### src/rtl/muldiv_pkg.sv
// Shared encodings for the RV32M multiply/divide unit: decode constants and FSM states.
package muldiv_pkg;

  localparam logic [6:0] FUNC7_MULDIV = 7'b0000001;
  localparam logic [1:0] ALU_OP_RTYPE = 2'b10;

  localparam logic [2:0] F3_MUL    = 3'b000;
  localparam logic [2:0] F3_MULH   = 3'b001;
  localparam logic [2:0] F3_MULHSU = 3'b010;
  localparam logic [2:0] F3_MULHU  = 3'b011;
  localparam logic [2:0] F3_DIV    = 3'b100;
  localparam logic [2:0] F3_DIVU   = 3'b101;
  localparam logic [2:0] F3_REM    = 3'b110;
  localparam logic [2:0] F3_REMU   = 3'b111;

  typedef enum logic [1:0] {
    ST_IDLE = 2'd0,
    ST_CALC = 2'd1,
    ST_FIX  = 2'd2,
    ST_DONE = 2'd3
  } state_t;

endpackage

### src/rtl/muldiv_decode.sv
// Combinational decode of an M-extension op: class, result half and operand signedness.
// sel_hi picks the high product half for multiplies and the remainder for divides.
module muldiv_decode
  import muldiv_pkg::*;
(
  input  logic [1:0] i_alu_op,
  input  logic [6:0] i_func7,
  input  logic [2:0] i_func3,
  output logic       o_is_muldiv,
  output logic       o_is_div,
  output logic       o_sel_hi,
  output logic       o_a_signed,
  output logic       o_b_signed
);

  assign o_is_muldiv = (i_alu_op == ALU_OP_RTYPE) && (i_func7 == FUNC7_MULDIV);

  always_comb begin
    o_is_div   = 1'b0;
    o_sel_hi   = 1'b0;
    o_a_signed = 1'b0;
    o_b_signed = 1'b0;
    case (i_func3)
      F3_MUL:    begin o_a_signed = 1'b1; o_b_signed = 1'b1; end
      F3_MULH:   begin o_sel_hi = 1'b1; o_a_signed = 1'b1; o_b_signed = 1'b1; end
      F3_MULHSU: begin o_sel_hi = 1'b1; o_a_signed = 1'b1; end
      F3_MULHU:  begin o_sel_hi = 1'b1; end
      F3_DIV:    begin o_is_div = 1'b1; o_a_signed = 1'b1; o_b_signed = 1'b1; end
      F3_DIVU:   begin o_is_div = 1'b1; end
      F3_REM:    begin o_is_div = 1'b1; o_sel_hi = 1'b1; o_a_signed = 1'b1; o_b_signed = 1'b1; end
      F3_REMU:   begin o_is_div = 1'b1; o_sel_hi = 1'b1; end
      default:   begin o_is_div = 1'b0; end
    endcase
  end

endmodule

### src/rtl/muldiv_unit.sv
// Iterative multiply/divide: WIDTH+2 cycles to out_valid, 1 cycle for div-by-zero/overflow.
// One op in flight; result held in DONE until out_ready, in_ready only in IDLE, flush wins.
module muldiv_unit
  import muldiv_pkg::*;
#(
  parameter int WIDTH = 32
) (
  input  logic             clk,
  input  logic             arst_n,
  input  logic             in_valid,
  output logic             in_ready,
  input  logic [1:0]       alu_op,
  input  logic [6:0]       func7,
  input  logic [2:0]       func3,
  input  logic [WIDTH-1:0] op_a,
  input  logic [WIDTH-1:0] op_b,
  input  logic             flush,
  output logic             is_muldiv,
  output logic             out_valid,
  input  logic             out_ready,
  output logic [WIDTH-1:0] result
);

  localparam int CNT_W = $clog2(WIDTH) + 1;
  localparam logic [CNT_W-1:0] LAST_ITER = CNT_W'(WIDTH - 1);
  localparam logic [WIDTH-1:0] MOST_NEG  = {1'b1, {(WIDTH-1){1'b0}}};

  state_t             r_state;
  logic [CNT_W-1:0]   r_cnt;
  logic [WIDTH-1:0]   r_hi, r_lo, r_opb, r_result;
  logic               r_is_div, r_sel_hi, r_neg_res, r_neg_rem;

  logic               w_is_div, w_sel_hi, w_a_signed, w_b_signed;
  logic               w_a_neg, w_b_neg, w_div_zero, w_div_ovf, w_special, w_accept, w_fits;
  logic [WIDTH-1:0]   w_a_mag, w_b_mag, w_special_res, w_quo, w_rem, w_fix_res;
  logic [WIDTH:0]     w_mul_sum, w_rem_sh, w_rem_sub;
  logic [2*WIDTH-1:0] w_prod, w_prod_fix;

  muldiv_decode u_decode (
    .i_alu_op    (alu_op),
    .i_func7     (func7),
    .i_func3     (func3),
    .o_is_muldiv (is_muldiv),
    .o_is_div    (w_is_div),
    .o_sel_hi    (w_sel_hi),
    .o_a_signed  (w_a_signed),
    .o_b_signed  (w_b_signed)
  );

  assign in_ready  = (r_state == ST_IDLE);
  assign out_valid = (r_state == ST_DONE);
  assign result    = r_result;

  assign w_a_neg    = w_a_signed & op_a[WIDTH-1];
  assign w_b_neg    = w_b_signed & op_b[WIDTH-1];
  assign w_a_mag    = w_a_neg ? -op_a : op_a;
  assign w_b_mag    = w_b_neg ? -op_b : op_b;
  assign w_div_zero = w_is_div & (op_b == '0);
  assign w_div_ovf  = w_is_div & w_a_signed & (op_a == MOST_NEG) & (op_b == '1);
  assign w_special  = w_div_zero | w_div_ovf;
  assign w_accept   = in_valid & in_ready & is_muldiv & ~flush;

  // Divide-by-zero and signed overflow skip the iteration entirely.
  assign w_special_res = w_sel_hi ? (w_div_zero ? op_a : '0)
                                  : (w_div_zero ? '1   : op_a);

  // Multiply: {r_hi,r_lo} shifts right with the partial sum entering at the top.
  assign w_mul_sum = {1'b0, r_hi} + (r_lo[0] ? {1'b0, r_opb} : '0);
  // Divide: r_hi is the partial remainder, r_lo shifts dividend out and quotient in.
  assign w_rem_sh  = {r_hi, r_lo[WIDTH-1]};
  assign w_rem_sub = w_rem_sh - {1'b0, r_opb};
  assign w_fits    = ~w_rem_sub[WIDTH];

  assign w_prod     = {r_hi, r_lo};
  assign w_prod_fix = r_neg_res ? -w_prod : w_prod;
  assign w_quo      = r_neg_res ? -r_lo : r_lo;
  assign w_rem      = r_neg_rem ? -r_hi : r_hi;
  assign w_fix_res  = r_is_div ? (r_sel_hi ? w_rem : w_quo)
                               : (r_sel_hi ? w_prod_fix[2*WIDTH-1:WIDTH] : w_prod_fix[WIDTH-1:0]);

  always_ff @(posedge clk or negedge arst_n) begin
    if (!arst_n) begin
      r_state   <= ST_IDLE;
      r_cnt     <= '0;
      r_hi      <= '0;
      r_lo      <= '0;
      r_opb     <= '0;
      r_result  <= '0;
      r_is_div  <= 1'b0;
      r_sel_hi  <= 1'b0;
      r_neg_res <= 1'b0;
      r_neg_rem <= 1'b0;
    end else if (flush) begin
      r_state <= ST_IDLE;
    end else begin
      case (r_state)
        ST_IDLE: begin
          if (w_accept) begin
            r_is_div  <= w_is_div;
            r_sel_hi  <= w_sel_hi;
            r_neg_res <= w_a_neg ^ w_b_neg;
            r_neg_rem <= w_a_neg;
            r_cnt     <= '0;
            r_hi      <= '0;
            r_lo      <= w_is_div ? w_a_mag : w_b_mag;
            r_opb     <= w_is_div ? w_b_mag : w_a_mag;
            if (w_special) begin
              r_result <= w_special_res;
              r_state  <= ST_DONE;
            end else begin
              r_state  <= ST_CALC;
            end
          end
        end
        ST_CALC: begin
          r_cnt <= r_cnt + 1'b1;
          if (r_is_div) begin
            r_hi <= w_fits ? w_rem_sub[WIDTH-1:0] : w_rem_sh[WIDTH-1:0];
            r_lo <= {r_lo[WIDTH-2:0], w_fits};
          end else begin
            r_hi <= w_mul_sum[WIDTH:1];
            r_lo <= {w_mul_sum[0], r_lo[WIDTH-1:1]};
          end
          if (r_cnt == LAST_ITER) r_state <= ST_FIX;
        end
        ST_FIX: begin
          r_result <= w_fix_res;
          r_state  <= ST_DONE;
        end
        ST_DONE: begin
          if (out_ready) r_state <= ST_IDLE;
        end
        default: r_state <= ST_IDLE;
      endcase
    end
  end

endmodule
### config.mk
export PLATFORM = asap7
export DESIGN_NAME = muldiv_unit
export DESIGN_NICKNAME = d
export VERILOG_FILES = /design/src/rtl/muldiv_pkg.sv /design/src/rtl/muldiv_decode.sv /design/src/rtl/muldiv_unit.sv
export SDC_FILE = /design/constraint.sdc
export NUM_CORES = 1
export LEC_CHECK = 0
export BUFFER_PORTS_ARGS = -buffer_cell BUFx3_ASAP7_75t_R
export CORE_UTILIZATION = 30
export CORNER = WC
export DETAILED_ROUTE_END_ITERATION = 10
export SLEW_MARGIN = 20
export SYNTH_ARGS = -nofsm -noshare
export SYNTH_HDL_FRONTEND = slang
export SYNTH_SLANG_ARGS = --single-unit
### constraint.sdc
# times in ps, capacitances in fF
create_clock -name clk -period 760 [get_ports clk]
set_input_delay 38 -clock clk [delete_from_list [all_inputs] [get_ports clk]]
set_output_delay 38 -clock clk [all_outputs]
set_load 2 [all_outputs]
After elaboration in Yosys (flattened, before gate mapping)
Cells that the tools add are included.
{"block": "totals", "register_bits": 140, "in_bits": 81, "out_inout_bits": 35, "wordCells": 101}
{"block": "classes", "add_sub_neg": 8, "eq_ne": 20, "mux": 36, "bitwise_logic": 13, "reduce_logical": 14}
{"cell": "32-bit two-way mux", "n": 20}
{"cell": "32-bit one-hot mux with 2 select lines", "n": 3}
{"cell": "32-bit negator", "n": 4}
{"cell": "32-bit == test (second input constant)", "n": 2}
{"cell": "64-bit two-way mux", "n": 1}
{"cell": "64-bit negator", "n": 1}
{"cell": "32-bit by 32-bit adder with 33-bit output", "n": 1}
{"cell": "33-bit by 32-bit subtractor with 33-bit output", "n": 1}
{"cell": "32-bit zero test", "n": 1}
{"cell": "3-bit == test (second input constant)", "n": 4}
{"cell": "6-bit one-hot mux with 2 select lines", "n": 1}
{"cell": "2-bit two-way mux", "n": 5}
{"cell": "5-bit OR reduction", "n": 2}
{"cell": "1-bit AND", "n": 9}
{"cell": "3-bit AND reduction", "n": 3}
{"cell": "2-bit one-hot mux with 4 select lines", "n": 1}
{"cell": "4-bit OR reduction", "n": 2}
{"cell": "7-bit by 1-bit == test with 1-bit output (second input constant)", "n": 1}
{"cell": "6-bit by 1-bit adder with 6-bit output (second input constant)", "n": 1}
{"cell": "2-bit == test (second input constant)", "n": 3}
{"cell": "3-bit by 2-bit == test with 1-bit output (second input constant)", "n": 2}
{"cell": "6-bit by 5-bit == test with 1-bit output (second input constant)", "n": 1}
{"cell": "6-bit two-way mux", "n": 1}
{"cell": "1-bit two-way mux", "n": 4}
{"cell": "14 further kinds", "n": 17}

Longest topological paths before layout
{"block": "depth", "word_depth": 11, "depth_mapped": 15, "mapped_depth_nobuf": 12}

By module
From an unflattened synthesis, not the netlist that was laid out.
{"block": "unflattened", "cells_unflattened": 2295, "hier_area_um2": 273.215}
{"mod": "muldiv_unit", "instances": 1, "cells_each": 2284, "area_per_inst_um2": 272.121, "seq_area_each_um2": 53.071}
{"mod": "muldiv_decode", "instances": 1, "cells_each": 11, "area_per_inst_um2": 1.094, "seq_area_each_um2": 0.000}

Least setup slack after synthesis
OpenSTA, ideal clock, no wires.
{"block": "synth_timing", "path_type": "register to register", "startpoint": "register r_lo[0]", "endpoint": "register r_hi[25]", "t_arrival_ps": 818.3, "path_slack_ps": -92.7, "path_stages_with_launch": 16, "n_path_buf": 4, "period_less_slack_ps": 852.7, "path_cell_list": "DFFASRHQNx1 > BUFx2 > BUFx2 > BUFx2 > BUFx2 > OR2x2 > FAx1 > OA21x2 > AO32x1 > OR3x1 > AO221x1 > AO31x2 > AO21x1 > XOR2x2 > AO32x1 > AO31x2"}
{"block": "synth_via", "elab_chain_len": 4}
{"element": "from (decl)", "line": "muldiv_unit.sv:30", "text": "logic [WIDTH-1:0] r_hi, r_lo, r_opb, r_result;"}
{"element": "from (signal assigned)", "line": "muldiv_unit.sv:105", "text": "r_lo <= w_is_div ? w_a_mag : w_b_mag;"}
{"element": "from (signal assigned)", "line": "muldiv_unit.sv:119", "text": "r_lo <= {r_lo[WIDTH-2:0], w_fits};"}
{"element": "from (signal assigned)", "line": "muldiv_unit.sv:122", "text": "r_lo <= {w_mul_sum[0], r_lo[WIDTH-1:1]};"}
{"element": "32-bit two-way mux", "line": "muldiv_unit.sv:68", "text": "assign w_mul_sum = {1'b0, r_hi} + (r_lo[0] ? {1'b0, r_opb} : '0);"}
{"element": "32-bit by 32-bit adder with 33-bit output", "line": "muldiv_unit.sv:68"}
{"element": "32-bit two-way mux", "line": "muldiv_unit.sv:117", "text": "if (r_is_div) begin"}
{"element": "32-bit one-hot mux with 2 select lines", "line": "muldiv_unit.sv:96", "text": "case (r_state)"}
{"element": "to (signal assigned)", "line": "muldiv_unit.sv:118", "text": "r_hi <= w_fits ? w_rem_sub[WIDTH-1:0] : w_rem_sh[WIDTH-1:0];"}
{"element": "to (signal assigned)", "line": "muldiv_unit.sv:121", "text": "r_hi <= w_mul_sum[WIDTH:1];"}
{"element": "to (decl)", "line": "muldiv_unit.sv:30"}
No other way between the ends.
A chain may end at the register's enable or synchronous reset.

Worst setup path after layout
Same ends and word-level chain as after synthesis.

==> impl_metrics.env <==
export IMPL_status="finished, final reports clean"
export IMPL_drc_errors=0
export IMPL_routed_wl_um=8766
export IMPL_num_io_pins=116
export IMPL_n_antenna_cell=0
export IMPL_startpoint="r_lo[0]"
export IMPL_dp_cells=2732
export IMPL_ir_worst_vdd_mv=1.497
export IMPL_grt_overflow_total=0
export IMPL_whs_ps=3.792
export IMPL_cap_violations=0
export IMPL_nFillCells=4186
export IMPL_placedInstanceArea_um2=294.4
export IMPL_gp_congestion=0.6424
export IMPL_hp_class="input port to flip-flop"
export IMPL_first_iter_violations=649
export IMPL_vias_per_cell=8.579
export IMPL_start_util_pct=30.15
export IMPL_cts_root_buf="BUFx8"
export IMPL_numCtsBuffers=17
export IMPL_nets=2577
export IMPL_clk_path_buf_depth=2
export IMPL_leakagePower_nw=4323
export IMPL_ys_types=39
export IMPL_ys_seq_area_share_pct=19.56
export IMPL_critical_path_class="flip-flop to flip-flop"
export IMPL_core_area_um2=899.8
export IMPL_grt_setup_unrepaired="no"
export IMPL_r2r_start="r_lo[0]"
export IMPL_synth_area_per_cell_um2=0.1216
export IMPL_tns_ps=0
export IMPL_final_cell_mix="AO21x1 (216), XNOR2x2 (213), AND2x2 (163)"
export IMPL_worst_pin_slew_ps=230.7
export IMPL_min_from="op_b[31]"
export IMPL_area_growth_pct=11.97
export IMPL_power_density_mw_per_mm2=1601
export IMPL_drive_gt1_share_pct=46.65
export IMPL_grt_pass1_wl_um=12510
export IMPL_grt_max_degree=81
export IMPL_period_minus_slack_ps=745.0
export IMPL_clock_sinks=140
export IMPL_vias=23883
export IMPL_yosysWarnings=1
export IMPL_critPathCaptureType="flip-flop"
export IMPL_fmax_ghz=1.342
export IMPL_dp_hpwl_um=7006
export IMPL_htreeDepth=4
export IMPL_finalClockSkew_ps=10.57
export IMPL_drtAntennaViolNets=0
export IMPL_clock_latency_ps=120
export IMPL_die_y_um=32.07
export IMPL_finalSetupViolCount=0
export IMPL_cp_start_kind="flip-flop"
export IMPL_min_period_over_period_pct=98.02
export IMPL_final_common_cell="AO21x1"
export IMPL_fp_row_count=111
export IMPL_synth_seq_cells=140
export IMPL_synthCells=2231
export IMPL_netlist_area_um2=271.3
export IMPL_dieArea_mm2=0.001029
export IMPL_final_cells=2784
export IMPL_fin_area_um2=303.8
export IMPL_utilization_pct=33.76
export IMPL_first_pass_iters=6
export IMPL_slew_headroom_pct=27.90
export IMPL_wl_per_cell_um=3.149
export IMPL_rrSetupSlack_ps=15
export IMPL_clkTransAtPathRegs_ps=19
export IMPL_cts_tree="done"
export IMPL_die_w_um=32.07
export IMPL_hold_viol=0
export IMPL_cp_required_ps=843
export IMPL_port_buffer_count=115
export IMPL_slew_violations=0
export IMPL_worstPathMaxFanout=36
export IMPL_arrival_ps=828
export IMPL_grt_pass1_vias=20390
export IMPL_grt_total_usage_pct=9.915
[metrics by stage]
step                power, mW  worst slack [ps]
finish                 0.4865             15.03
global route           0.4996             2.225
CTS                    0.4854             5.720
detailed placement     0.2620             10.34
global placement       0.2609             13.13
floorplan              0.2279             2.278
[report_power, final]
group          switching [mW]  internal [mW]
Sequential            0.00522          0.111
Clock                  0.0873          0.135
Combinational          0.0733         0.0705
Total                   0.166          0.316
[sequential cells by signal, indices dropped and copies added, names as in the netlist, 2 cells and up]
name,flops
r_cnt,6
r_opb,32
r_lo,32
r_hi,32
r_state,2
result,32
[worst max-delay path, cell delays in order, from the launching register on]
cell,delay (ps)
DFFASRHQNx1,92
BUFx6f,40
BUFx6f,39
NOR2x1,46
XNOR2x2,67
AO32x1,62
AO21x1,45
AO221x1,63
AO31x2,44
AO21x1,43
XOR2x2,51
AO32x1,40
AO31x2,39
[Yosys cell counts, drive strengths merged]
master | instances | share of area (%)
AO21 | 217 | 7.0
NAND3 | 1 | 0.059
AND3 | 94 | 3.0
MAJ | 31 | 1.5
OA221 | 1 | 0.086
OR2 | 43 | 1.4
NAND2 | 119 | 3.8
OR3 | 99 | 3.2
AO31 | 13 | 1.1
AND5 | 15 | 0.64
XOR2 | 52 | 3.1
NOR3 | 1 | 0.059
OR4 | 24 | 0.90
AND2 | 164 | 5.3
AND4 | 48 | 1.8
OA211 | 115 | 4.9
AOI21 | 27 | 1.2
OAI21 | 40 | 1.7
AOI22 | 6 | 0.32
OA21 | 155 | 5.8
TIEHI | 1 | 0.016
FA | 2 | 0.15
OAI22 | 11 | 0.59
OA22 | 8 | 0.43
INV | 149 | 2.4
OA222 | 1 | 0.064
NOR2 | 98 | 3.2
OR5 | 7 | 0.30
AO221 | 39 | 2.1
XNOR2 | 213 | 13
AO211 | 5 | 0.43
AO32 | 33 | 1.4
OA31 | 24 | 1.9
AO222 | 17 | 1.1
AO22 | 17 | 0.82
DFFASRHQN | 140 | 20
AOI211 | 14 | 0.90
BUF | 186 | 5.0
AOI221 | 1 | 0.075
[timing repair]
action,CTS,global route
setup buffers,0,3
hold buffers,16,1
endpoints found under the setup margin,0,15
hold endpoints to repair,92,22
[routing by layer]
| metal | wire, µm | share of wire, % | global-route usage, % |
|---|---|---|---|
| M2 | 3238 | 37 | 23.20 |
| M3 | 4339 | 49 | 20.44 |
| M4 | 926 | 11 | 2.162 |
| M5 | 259 | 3.0 | 2.278 |
| M6 | 0 | 0 | 0 |
| M7 | 2 | 0.023 | 0 |
[final timing paths]
path	end	depth (start not counted)
hold / removal	r_opb[31]	4
setup reg to reg	r_hi[25]	12
setup / recovery	r_hi[25]	12
max in group asynchronous	r_hi[15]	6
hold reg to reg	result[8]	2
min in group asynchronous	r_lo[5]	5
[final cells by class]
class                           instances  area (µm²)  share of cell area, %
Inverter                              149       6.561                  2.160
Tie cell                              140       6.124                  2.016
Tap cell                              278       8.106                  2.668
Clock inverter                         11       1.254                 0.4127
Timing Repair Buffer                  291       24.47                  8.053
Multi-Input combinational cell       1755       198.4                  65.30
Clock buffer                           20       5.832                  1.920
Sequential cell                       140       53.07                  17.47
[cell families after synthesis]
family / Yosys count / share of synthesized area, %
DFF: 140 / 19.56
buffers and inverters: 335 / 7.400
and+or+nand+nor: 713 / 23.67
AOI/OAI and AO/OA: 744 / 32.04
xor gates and xnor gates: 265 / 15.67
other: 1 / 0.01612
adders and majority gates: 33 / 1.650
Power figures use the tool's default switching activity.
